[config.mk]
export PLATFORM = ihp-sg13g2
export DESIGN_NAME = mbgd_theta_update
export DESIGN_NICKNAME = d
export VERILOG_FILES = /design/src/rtl/mbgd_pkg.sv /design/src/rtl/mbgd_sat_sub.sv /design/src/rtl/mbgd_theta_update.sv
export SDC_FILE = /design/constraint.sdc
export NUM_CORES = 1
export LEC_CHECK = 0
export ABC_AREA = 1
export BUFFER_PORTS_ARGS = -buffer_cell sg13g2_buf_2
export CAP_MARGIN = 10
export CORE_MARGIN = 20
export CORE_UTILIZATION = 42
export CTS_CLUSTER_SIZE = 6
export DETAILED_ROUTE_END_ITERATION = 8
export PLACE_DENSITY = 0.68
export SLEW_MARGIN = 40
export SYNTH_ARGS = -nofsm -noshare
export SYNTH_HDL_FRONTEND = slang
export SYNTH_SLANG_ARGS = --single-unit
[constraint.sdc]
create_clock -name clk -period 6.1 [get_ports clk]
set_input_delay 0.61 -clock clk [delete_from_list [all_inputs] [get_ports clk]]
set_output_delay 0.61 -clock clk [all_outputs]
set_load 0.02 [all_outputs]
[src/rtl/mbgd_pkg.sv]
// Shared defaults and FSM state encoding for the mini-batch gradient-descent theta update block.
package mbgd_pkg;

    localparam int DW_DEF       = 8;
    localparam int N_DEF        = 8;
    localparam int N_BIT_DEF    = 3;
    localparam int LR_SHIFT_DEF = 4;
    localparam int ITER_W       = 16;

    typedef enum logic [1:0] {
        IDLE  = 2'd0,
        ACCUM = 2'd1,
        DONE  = 2'd2
    } state_t;

endpackage

[src/rtl/mbgd_sat_sub.sv]
// One-lane theta step: theta - (g >>> LR_SHIFT), evaluated wide and clamped to the DW-bit signed range.
module mbgd_sat_sub
    import mbgd_pkg::*;
#(
    parameter int DW       = DW_DEF,
    parameter int LR_SHIFT = LR_SHIFT_DEF
) (
    input  logic signed [DW-1:0]   theta_lane,
    input  logic signed [2*DW-1:0] grad,
    output logic signed [DW-1:0]   theta_next
);

    localparam int WW = 2*DW + 1;
    localparam logic signed [WW-1:0] MAX_V = WW'(2**(DW-1) - 1);
    localparam logic signed [WW-1:0] MIN_V = WW'(-(2**(DW-1)));

    logic signed [2*DW-1:0] step;
    logic signed [WW-1:0]   diff;

    assign step = grad >>> LR_SHIFT;

    // Both operands sign-extended explicitly so the subtraction can never overflow.
    assign diff = {{(DW+1){theta_lane[DW-1]}}, theta_lane} - {step[2*DW-1], step};

    // NOTE: every branch assigns theta_next, so this stays pure combinational logic with no latch.
    always_comb begin
        if (diff > MAX_V) begin
            theta_next = MAX_V[DW-1:0];
        end else if (diff < MIN_V) begin
            theta_next = MIN_V[DW-1:0];
        end else begin
            theta_next = diff[DW-1:0];
        end
    end

endmodule

[src/rtl/mbgd_theta_update.sv]
// Sequential theta update: accepts one gradient component per beat, updates the matching lane
// through a single shared saturating subtractor, and pulses theta_valid once all N lanes are done.
module mbgd_theta_update
    import mbgd_pkg::*;
#(
    parameter int DW       = DW_DEF,
    parameter int N        = N_DEF,
    parameter int N_BIT    = N_BIT_DEF,
    parameter int LR_SHIFT = LR_SHIFT_DEF
) (
    input  logic                   clk,
    input  logic                   resetn,
    input  logic                   enable,
    input  logic                   load,
    input  logic [DW*N-1:0]        theta_init,
    input  logic                   g_valid,
    input  logic signed [2*DW-1:0] g,
    output logic                   g_ready,
    output logic [DW*N-1:0]        theta,
    output logic                   theta_valid,
    output logic                   busy,
    output logic [ITER_W-1:0]      iter_count
);

    state_t                state_q, state_d;
    logic [N_BIT-1:0]      index_q;
    logic [N-1:0][DW-1:0]  theta_q;
    logic [ITER_W-1:0]     iter_q;

    logic                  ready_c;
    logic                  accept;
    logic                  do_load;
    logic                  leave_done;
    logic                  last_lane;
    logic signed [DW-1:0]  lane_cur;
    logic signed [DW-1:0]  lane_next;

    assign last_lane = (index_q == N_BIT'(N-1));
    assign lane_cur  = theta_q[index_q];

    mbgd_sat_sub #(
        .DW       (DW),
        .LR_SHIFT (LR_SHIFT)
    ) u_sat_sub (
        .theta_lane (lane_cur),
        .grad       (g),
        .theta_next (lane_next)
    );

    always_comb begin
        state_d    = state_q;
        ready_c    = 1'b0;
        accept     = 1'b0;
        do_load    = 1'b0;
        leave_done = 1'b0;
        if (enable) begin
            case (state_q)
                IDLE: begin
                    // A load in IDLE wins over any gradient beat offered in the same cycle.
                    if (load) begin
                        do_load = 1'b1;
                    end else begin
                        ready_c = 1'b1;
                        if (g_valid) begin
                            accept  = 1'b1;
                            state_d = last_lane ? DONE : ACCUM;
                        end
                    end
                end
                ACCUM: begin
                    ready_c = 1'b1;
                    if (g_valid) begin
                        accept = 1'b1;
                        if (last_lane) begin
                            state_d = DONE;
                        end
                    end
                end
                DONE: begin
                    state_d    = IDLE;
                    leave_done = 1'b1;
                end
                default: state_d = IDLE;
            endcase
        end
    end

    always_ff @(posedge clk or posedge resetn) begin
        if (resetn) begin
            state_q <= IDLE;
        end else begin
            state_q <= state_d;
        end
    end

    // NOTE: non-blocking assignments keep every register sampling pre-edge values, so the lane read
    // through lane_cur and the index advance happen consistently on the same edge.
    always_ff @(posedge clk or posedge resetn) begin
        if (resetn) begin
            index_q <= '0;
            // NOTE: theta is a flop array, not a RAM, so clearing it on reset is cheap and drops a
            // partially updated sweep.
            theta_q <= '0;
            iter_q  <= '0;
        end else begin
            if (do_load) begin
                theta_q <= theta_init;
            end else if (accept) begin
                theta_q[index_q] <= lane_next;
                index_q          <= last_lane ? '0 : index_q + N_BIT'(1);
            end
            if (leave_done) begin
                iter_q <= iter_q + ITER_W'(1);
            end
        end
    end

    assign g_ready     = ready_c & ~resetn;
    assign theta       = theta_q;
    assign theta_valid = (state_q == DONE);
    assign busy        = (state_q == ACCUM);
    assign iter_count  = iter_q;

endmodule

==> reports/metrics.cfg, run 1 <==
[sta]
tightestPinTransition_ns=0.500
setup_viol=0
hold_viol_final=0
drv_fanout=1
fmax_ghz=0.308
timing.final.crit_share_pct=53.2
holdWs_ns=0.283
fin_crit_ns=3.25
setup_tns_ns=0
max-slew-margin-rel_pct=80.0
skew_ns=0.0130
drv_slew=0
rsz0062_at_grt=no

[power]
p_leak_nw=650
switchingPower_mw=1.31
peakVddDrop_uv=4980
power_frac_comb_pct=45.3
intPower_mw=1.95
clkPwrFrac_pct=17.9
seqPwrFrac_pct=36.8
switching_share_pct=40.2
power.density_nw_per_um2=295

[placed_design]
io_buffers=163
detailed_place_hpwl_um=19600
gp_congestion=0.558

[synth]
syn_inst=570
yosysSeqAreaShare_pct=46.6
synth_cell_type_count=31
yosys.area_share.simple_pct=26.9
synth_xor_area_share_pct=5.04
avgSynthCellArea_um2=15.7
yosysTopAreaCell=dfrbpq_1
synth.area.top_cells=dfrbpq_1 (47%), a22oi_1 (10%), nand2_1 (8.4%)
synthFlopType=dfrbpq_1
synth_mux_area_share_pct=0
synthDominantCellAreaShare_pct=46.6
yosys_warnings=1
synth-compound-area-share_pct=13.7
ys_seq_elements=85
syn_area_um2=8930
synth_fp_nets=655
synth_comb_area_leader=simple AND/OR/NAND/NOR gates

[layout]
area_delta_synth_final_pct=23.9
diodes=0
drive_above_1_share_pct=28.9
layout.nets=857

[detailed_routing]
drcViolationCount=0
first_pass_iters=4
first_iter_violations=361
wl_metal2_um=12600
drtAntennaViolNets=0
wl_per_cell_um=31.1
viasPerCell=6.24
wl_metal3_um=10900
route.metal4.wl_um=786
vias=4874
drt-total-wl_um=24300

[setup_path]
cp.arrival_ns=3.42
critical_path.startpoint_type=flip-flop
critical_path.endpoint_type=flip-flop
cp_max_fo=8
critPathSlowestCell=buf_1
cpMostUsedCell=nand2_2
worstPathRequired_ns=6.28
rrSetupSlack_ns=2.85
critical_path_class=flip-flop to flip-flop
crit_path_max_incr_delay_ns=0.27

[clock_network]
cts_root_buf=buf_8
clk-insertion-delay-late_ns=0.30
clk_path_buf_depth=2
cts_max_level=4
clock_sinks=85
cts_made_buffers=17
cts_resized=0
cts_setup_buffers=0
clkTransAtPathRegs_ns=0.03
cts_tree=done
ctsHoldBuffers=0

[floorplanning]
io_pins=168
dieHeight_um=186
initial_core_util_pct=43.9
dieArea_um2=34500
core_region_area_um2=20300
placementRows=37
tap_cells=0
die-width_um=186

[global_routing]
antenna_found_initial=0
grt_use_metal4_pct=0.171
grt_pass1_wl_um=36100
grt.metal2_usage_pct=23.7
grt_pass1_vias=4999
busiest_layer=Metal2
grt_max_degree=17
grtUsagemetal3_pct=14.9
grt_overflow=0
grt_usage_pct=9.45

[outcome]
violations=fanout limit
status=finished with violations

[min_path]
hp-class=flip-flop to flip-flop

[job]
cap_violations=0

final timing paths:
kind                       cells past startpoint              to  startpoint
max                                           30       theta[57]  index_q[0]
min                                            2      index_q[2]  index_q[2]
max reg2reg                                   30       theta[57]  index_q[0]
min reg2reg                                    2      index_q[2]  index_q[2]
max in group asynchronous                      5        theta[9]      resetn
min in group asynchronous                      2  iter_count[10]      resetn
cell usage in the layout (no fill, tap or decap):
cell type,n
a22oi_1,86
inv_4,1
nand3_1,70
xor2_1,3
a21o_1,1
nand2b_1,6
inv_1,43
and2_1,2
buf_16,16
dfrbpq_1,85
nor3_2,1
a21oi_1,12
nor2b_2,2
a221oi_1,1
nand4_1,3
inv_2,3
buf_8,1
inv_16,1
xnor2_1,28
a21oi_2,1
o21ai_1,15
and3_1,2
buf_2,163
nand2_2,27
nor3_1,2
nor2_1,35
nand2_1,103
nand3b_1,6
nor2_2,10
buf_1,41
nor2b_1,11
registers in the layout, indices dropped and copies added, names as in the netlist:
register,cells
index_q,3
iter_count,16
state_q,2
theta,64
layer usage:
metal / vias to the layer above / part of all wire (%)
Metal4: 0 / 3.2
Metal1: 2462 / -
Metal5: - / 0
Metal2: 2269 / 52
Metal3: 143 / 45
power groups by stage:
stage	combinational, mW	sequential [mW]	clock (mW)
5_1_grt	1.61	1.22	0.609
4_1_cts	1.47	1.20	0.589
3_5_place_dp	1.47	1.20	0
6_report	1.48	1.20	0.583
3_3_place_gp	1.44	1.20	0
2_1_floorplan	1.12	1.28	0
worst max-delay path, delay by kind of cell (launching register included):
family | cells | cell delay [ns]
AND/OR/NAND/NOR | 22 | 1.61
buffers and inverters | 6 | 1.00
flip-flops | 1 | 0.26
AO/OA/AOI/OAI | 1 | 0.16
XOR/XNOR | 1 | 0.12
cells by family after synthesis:
kind of cell              after synthesis
AOI/OAI and AO/OA                     116
xor gates and xnor gates               31
buffers and inverters                  58
DFF                                    85
and+or+nand+nor                       280
stage by stage:
| step | std cells | utilization, % | total power, mW | setup slack (ns) | area [µm²] |
|---|---|---|---|---|---|
| 6_report | 781 | 54.4 | 3.26 | 2.85 | 11100 |
| 5_1_grt | 781 | 54.4 | 3.44 | 2.56 | 11100 |
| 4_1_cts | 781 | 54.4 | 3.26 | 2.89 | 11100 |
| 3_5_place_dp | 753 | 50.4 | 2.67 | 2.91 | 10300 |
| 3_3_place_gp | 753 | 50.4 | 2.64 | 3.00 | 10300 |
| 2_1_floorplan | 570 | - | 2.39 | 3.25 | 8930 |
synth_stat cells, types with 9 or more instances:
cell type and count:
nor2b_1 11, a21oi_1 12, inv_1 32, nand2_1 103, xnor2_1 28, o21ai_1 15
nor2_1 35, nand2_2 27, buf_1 9, dfrbpq_1 85, nand3_1 70, a22oi_1 86
nor2_2 10
layout make-up:
class	instances	area [µm²]
Sequential cell	85	4160
Fill cell	1152	9270
Multi-Input combinational cell	427	4080
Inverter	37	241
Clock inverter	11	59.9
Clock buffer	17	749
Timing Repair Buffer	204	1780
Note: power is estimated with default switching activity, not from simulation.
==> run 2, diff against run 1 <==
--- a/config.mk
+++ b/config.mk
@@ -12,7 +12,7 @@
 export CORE_UTILIZATION = 42
 export CTS_CLUSTER_SIZE = 6
 export DETAILED_ROUTE_END_ITERATION = 8
-export PLACE_DENSITY = 0.68
+export PLACE_DENSITY = 0.71
 export SLEW_MARGIN = 40
 export SYNTH_ARGS = -nofsm -noshare
 export SYNTH_HDL_FRONTEND = slang
==> constraint.sdc (replaced) <==
create_clock -name clk -period 2.9 [get_ports clk]
set_input_delay 0.29 -clock clk [delete_from_list [all_inputs] [get_ports clk]]
set_output_delay 0.29 -clock clk [all_outputs]
set_load 0.02 [all_outputs]
==> reports/metrics.cfg, run 2 (synthesis results as in run 1) <==
[outcome]
status=finished with violations
violations=fanout limit

[sta]
tightestPinTransition_ns=0.464  ; -0.0365 ns
hold_viol_final=0  ; unchanged
holdWs_ns=0.203  ; -0.0800 ns
drv_slew=0  ; unchanged
skew_ns=0.00471  ; -0.00833 ns
setup_tns_ns=0  ; unchanged
timing.final.crit_share_pct=92.4  ; +39 points
max-slew-margin-rel_pct=81.5  ; +1.5 points
finalWorstSetupSlack_ns=0.219  ; -2.63 ns
drv_fanout=1  ; unchanged
setup_viol=0  ; unchanged
fmax_ghz=0.373  ; +21%
fin_crit_ns=2.68  ; -0.565 ns

[layout]
diodes=0  ; unchanged
multi_input_area_um2=4080  ; unchanged
layout.nets=864  ; +0.82%
seqCellArea_um2=4170  ; about the same
layout_common_cells=buf_2 (164), nand2_1 (103), a22oi_1 (86)
finish.utilization_pct=54.8  ; +0.35 points
final_area_um2=11100  ; +0.64%
fill_cells=1164  ; +1.0%
layout_commonest_cell=buf_2
area_delta_synth_final_pct=24.7
final-instance-count-excl-fill=788  ; +0.90%
largest_reg_flops=64  ; unchanged
drive_above_1_share_pct=29.1  ; +0.12 points

[clock_network]
cts_tree=done
cts_made_buffers=17  ; unchanged
clkTransAtPathRegs_ns=0.03  ; about the same
ctsHoldBuffers=0  ; unchanged
clk-insertion-delay-late_ns=0.29  ; about the same
clk_path_buf_depth=2  ; unchanged
clock_sinks=85  ; unchanged
cts_max_level=4  ; unchanged
cts_root_buf=buf_8

[power]
p_leak_nw=641  ; -1.4%
power.density_nw_per_um2=622  ; +110%
peakVddDrop_uv=12600  ; +150%
power.total_mw=6.93  ; +110%

[global_routing]
grt_overflow=0  ; unchanged
grt_pass1_vias=4939  ; -1.2%
antenna_found_initial=0  ; unchanged
grt.metal2_usage_pct=24.5  ; +0.74 points
grtUsagemetal3_pct=14.4  ; -0.51 points
grt_use_metal4_pct=0.328  ; +0.16 points
grt_pass1_wl_um=36100  ; -0.18%
grt_max_degree=17  ; unchanged
grt_usage_pct=9.50  ; +0.052 points
busiest_layer=Metal2

[setup_path]
r2r-start=index_q[0]
cp.arrival_ns=2.85  ; -0.57 ns
crit_path_max_incr_delay_ns=0.27  ; about the same
r2r_end=theta[19]
critical_path.startpoint_type=flip-flop
critical_path.endpoint_type=flip-flop
cpMostUsedCell=nand2_2
r2r_cells=28  ; -6.7%
cp_max_fo=8  ; unchanged
critPathSlowestCell=dfrbpq_2
critPathBufInv=4  ; -2
rrSetupSlack_ns=0.22  ; -2.63 ns
critical_path_class=flip-flop to flip-flop
cpLargestDelayFamily=simple AND/OR/NAND/NOR gates
worstPathRequired_ns=3.07  ; -3.21 ns

[placed_design]
place_area_um2=10300  ; +0.46%
detailed_place_hpwl_um=19900  ; +1.2%
gp_congestion=0.558  ; unchanged
pre_cts_slack_ns=0.113  ; -2.80 ns
dp.cells=757  ; +0.53%
io_buffers=163  ; unchanged

[detailed_routing]
drt-total-wl_um=24500  ; +0.89%
vias=5001  ; +2.6%
drcViolationCount=0  ; unchanged
drtAntennaViolNets=0  ; unchanged
first_pass_iters=4  ; unchanged
wl_per_cell_um=31.1  ; about the same
first_iter_violations=428  ; +19%
viasPerCell=6.35  ; +1.7%

[min_path]
hp-class=input pin to flip-flop
min-delay-start=theta_init[38]
whs_endpoint=theta[38]
whs_path_depth=3  ; +1

[floorplanning]
io_pins=168  ; unchanged
die-width_um=186  ; unchanged
initial_core_util_pct=43.9  ; unchanged
dieArea_um2=34500  ; unchanged
tap_cells=0  ; unchanged
dieHeight_um=186  ; unchanged
placementRows=37  ; unchanged
core_region_area_um2=20300  ; unchanged

[job]
cap_violations=0  ; unchanged

## run 2: cell count changes in the layout (fill, tap and decap cells not counted)
cell,change
buf_8,+1
dfrbpq_2,+1
buf_1,+5
buf_2,+1
dfrbpq_1,-1
## run 2: tightest hold or removal path, delay by kind of cell
kind,cells,cell delay [ns]
AOI/OAI and AO/OA,1,0.06
buffers and inverters,1,0.05
and+or+nand+nor,1,0.04
## run 2: repair_timing
item | in CTS | in global routing
endpoints found under the setup margin | 0 | 56
setup buffers | 0 | 3
gates resized for setup | 0 | 1
## run 2: layer usage
layer   part of all wire [%]  routed length (µm)
Metal2                    52               12700
Metal3                    43               10500
Metal4                   5.3                1310
Metal5                 0.057                  14
## run 2: how the worst max path moves through the flow
stage          startpoint   endpoint  slack, ns  cells past startpoint
2_1_floorplan      resetn    g_ready       0.69                      2
3_3_place_gp   index_q[0]   theta[6]       0.24                     26
3_5_place_dp   index_q[0]  theta[19]       0.11                     27
4_1_cts        index_q[0]  theta[19]       0.08                     27
5_1_grt        index_q[0]  theta[19]     -0.009                     27
6_report       index_q[0]  theta[19]       0.22                     28
## run 2: power breakdown
group | switching, mW | internal [mW] | total [mW]
Combinational | 2.10 | 1.08 | 3.18
Clock | 0.379 | 0.836 | 1.22
Sequential | 0.291 | 2.24 | 2.53
## run 2: layout make-up
cell class | instances | share of cell area, %
clock buffer | 17 | 6.73
clock inverter | 11 | 0.537
multi-input combinational | 427 | 36.6
timing repair buffer | 211 | 16.6
inverter | 37 | 2.17
sequential | 85 | 37.4
==> run 3, diff against run 2 <==
==> constraint.sdc (replaced) <==
create_clock -name clk -period 2.9 [get_ports clk]
set_input_delay 0.58 -clock clk [delete_from_list [all_inputs] [get_ports clk]]
set_output_delay 0.58 -clock clk [all_outputs]
set_load 0.02 [all_outputs]
==> reports/metrics.cfg, run 3 (synthesis results as in run 1) <==
[layout]
layout.nets=871  ; +0.81%
final_area_um2=11200  ; +0.54%
diodes=0  ; unchanged
seqCellArea_um2=4170  ; about the same
fill_cells=1169  ; +0.43%
layout_commonest_cell=buf_2
layout_common_cells=buf_2 (168), nand2_1 (103), a22oi_1 (86)
multi_input_area_um2=4080  ; unchanged
area_delta_synth_final_pct=25.4
drive_above_1_share_pct=29.4  ; +0.37 points
largest_reg_flops=64  ; unchanged

[setup_path]
critPathBufInv=3  ; -1
rrSetupSlack_ns=0.21  ; about the same
cp.arrival_ns=2.86  ; about the same
critical_path.startpoint_type=flip-flop
critical_path_class=flip-flop to flip-flop
worstPathRequired_ns=3.07  ; about the same
cpMostUsedCell=nand2_2
cp_num_cells=27  ; -3.6%
crit_path_max_incr_delay_ns=0.27  ; about the same
r2r-start=index_q[0]
critical_path.endpoint_type=flip-flop
cp_max_fo=8  ; unchanged
r2r_end=theta[56]
cpLargestDelayFamily=simple AND/OR/NAND/NOR gates
critPathSlowestCell=dfrbpq_2
r2r_cells=27  ; -3.6%

[outcome]
status=finished with violations
violations=fanout limit

[placed_design]
place_area_um2=10300  ; +0.30%
io_buffers=163  ; unchanged
gp_congestion=0.553  ; -0.86%
pre_cts_slack_ns=0.0510  ; -0.0624 ns
detailed_place_hpwl_um=19800  ; -0.32%

[sta]
hold_viol_final=0  ; unchanged
timing.final.crit_share_pct=92.8  ; +0.38 points
drv_fanout=1  ; unchanged
tightestPinTransition_ns=0.431  ; -0.0327 ns
setup_viol=0  ; unchanged
finalWorstSetupSlack_ns=0.208  ; -0.0110 ns
max-slew-margin-rel_pct=82.8  ; +1.3 points
fmax_ghz=0.372  ; -0.41%
skew_ns=0.00884  ; +0.00413 ns
rsz0062_at_grt=yes
fin_crit_ns=2.69  ; +0.0110 ns
drv_slew=0  ; unchanged

[clock_network]
clock_sinks=85  ; unchanged
cts_made_buffers=17  ; unchanged
clk_path_buf_depth=2  ; unchanged
clkTransAtPathRegs_ns=0.03  ; about the same
cts_root_buf=buf_8
cts_tree=done
cts_max_level=4  ; unchanged
ctsHoldBuffers=0  ; unchanged
clk-insertion-delay-late_ns=0.30  ; about the same

[min_path]
whs_path_depth=1  ; -2
whs_endpoint=iter_count[15]
min-delay-start=iter_count[15]
hp-class=flip-flop to flip-flop

[floorplanning]
initial_core_util_pct=43.9  ; unchanged
dieArea_um2=34500  ; unchanged
die-width_um=186  ; unchanged
dieHeight_um=186  ; unchanged
placementRows=37  ; unchanged
io_pins=168  ; unchanged
tap_cells=0  ; unchanged
core_region_area_um2=20300  ; unchanged

[detailed_routing]
drt-total-wl_um=24400  ; -0.53%
wl_per_cell_um=30.6  ; -1.4%
drcViolationCount=0  ; unchanged
drtAntennaViolNets=0  ; unchanged
viasPerCell=6.22  ; -2.1%
first_iter_violations=267  ; -38%
vias=4941  ; -1.2%
wl_metal3_um=10500  ; +0.13%
route.metal4.wl_um=1080  ; -17%
wl_metal2_um=12800  ; +0.73%
first_pass_iters=7  ; +3

[global_routing]
antenna_found_initial=0  ; unchanged
grt_overflow=0  ; unchanged
grt_pass1_vias=4949  ; +0.20%
grt_usage_pct=9.46  ; -0.043 points
grt_max_degree=17  ; unchanged
grt_pass1_wl_um=35800  ; -0.90%

[power]
p_leak_nw=639  ; -0.38%
power.density_nw_per_um2=623  ; +0.10%
peakVddDrop_uv=22900  ; +82%
power.total_mw=6.97  ; +0.64%

[job]
cap_violations=0  ; unchanged

run 3: cell types whose count changed in the layout (fill, tap and decap cells not counted):
cell,previous run,this run
buf_2,164,168
buf_1,46,49
dfrbpq_2,1,2
dfrbpq_1,84,83
run 3: what timing repair did:
action | 4_1_cts | 5_1_grt
gates resized for setup | 0 | 5
endpoints found under the setup margin | 0 | 56
setup buffers | 0 | 6
run 3: layer usage:
| layer | share of wire (%) | vias up | global-route usage [%] |
|---|---|---|---|
| Metal5 | 0 | - | 0 |
| Metal4 | 4.5 | 0 | 0.486 |
| Metal3 | 43 | 180 | 14.6 |
| Metal2 | 52 | 2265 | 23.9 |
| Metal1 | - | 2496 | - |
run 3: final cells by class:
class,instances,share of cell area (%)
flip-flops and latches,85,37.2
multi-input cells,427,36.4
repair buffers,218,17.0
clock buffers,17,6.69
inverters,37,2.15
clock inverters,11,0.535
run 3: report_power, final:
group	switching [mW]	internal [mW]
Sequential	0.297	2.24
Combinational	2.09	1.12
Clock	0.386	0.836
Total	2.77	4.20
run 3: per-stage QoR:
step	TNS [ns]	util [%]	hold WS (ns)	instances
global placement	0	50.8	0.270	759
detailed placement	0	50.8	0.279	761
floorplan	0	-	0.320	570
CTS	0	54.8	0.287	789
global route	-0.0394	55.1	0.300	795
finish	0	55.1	0.282	795
run 3: worst reg2reg max path: cells and delay by family (launching register included):
| kind | cells | stage delay (ns) |
|---|---|---|
| and+or+nand+nor | 22 | 1.71 |
| xor gates and xnor gates | 1 | 0.13 |
| DFF | 1 | 0.27 |
| AOI/OAI and AO/OA | 1 | 0.16 |
| buffers and inverters | 3 | 0.30 |
run 3: worst max path at each step:
stage / from / endpoint / slack, ns
finish: index_q[0] / theta[56] / 0.21
floorplan: resetn / g_ready / 0.11
global route: index_q[0] / theta[56] / -0.03
CTS: index_q[0] / theta[56] / 0.02
detailed placement: index_q[0] / theta[56] / 0.05
global placement: index_q[0] / theta[52] / 0.24
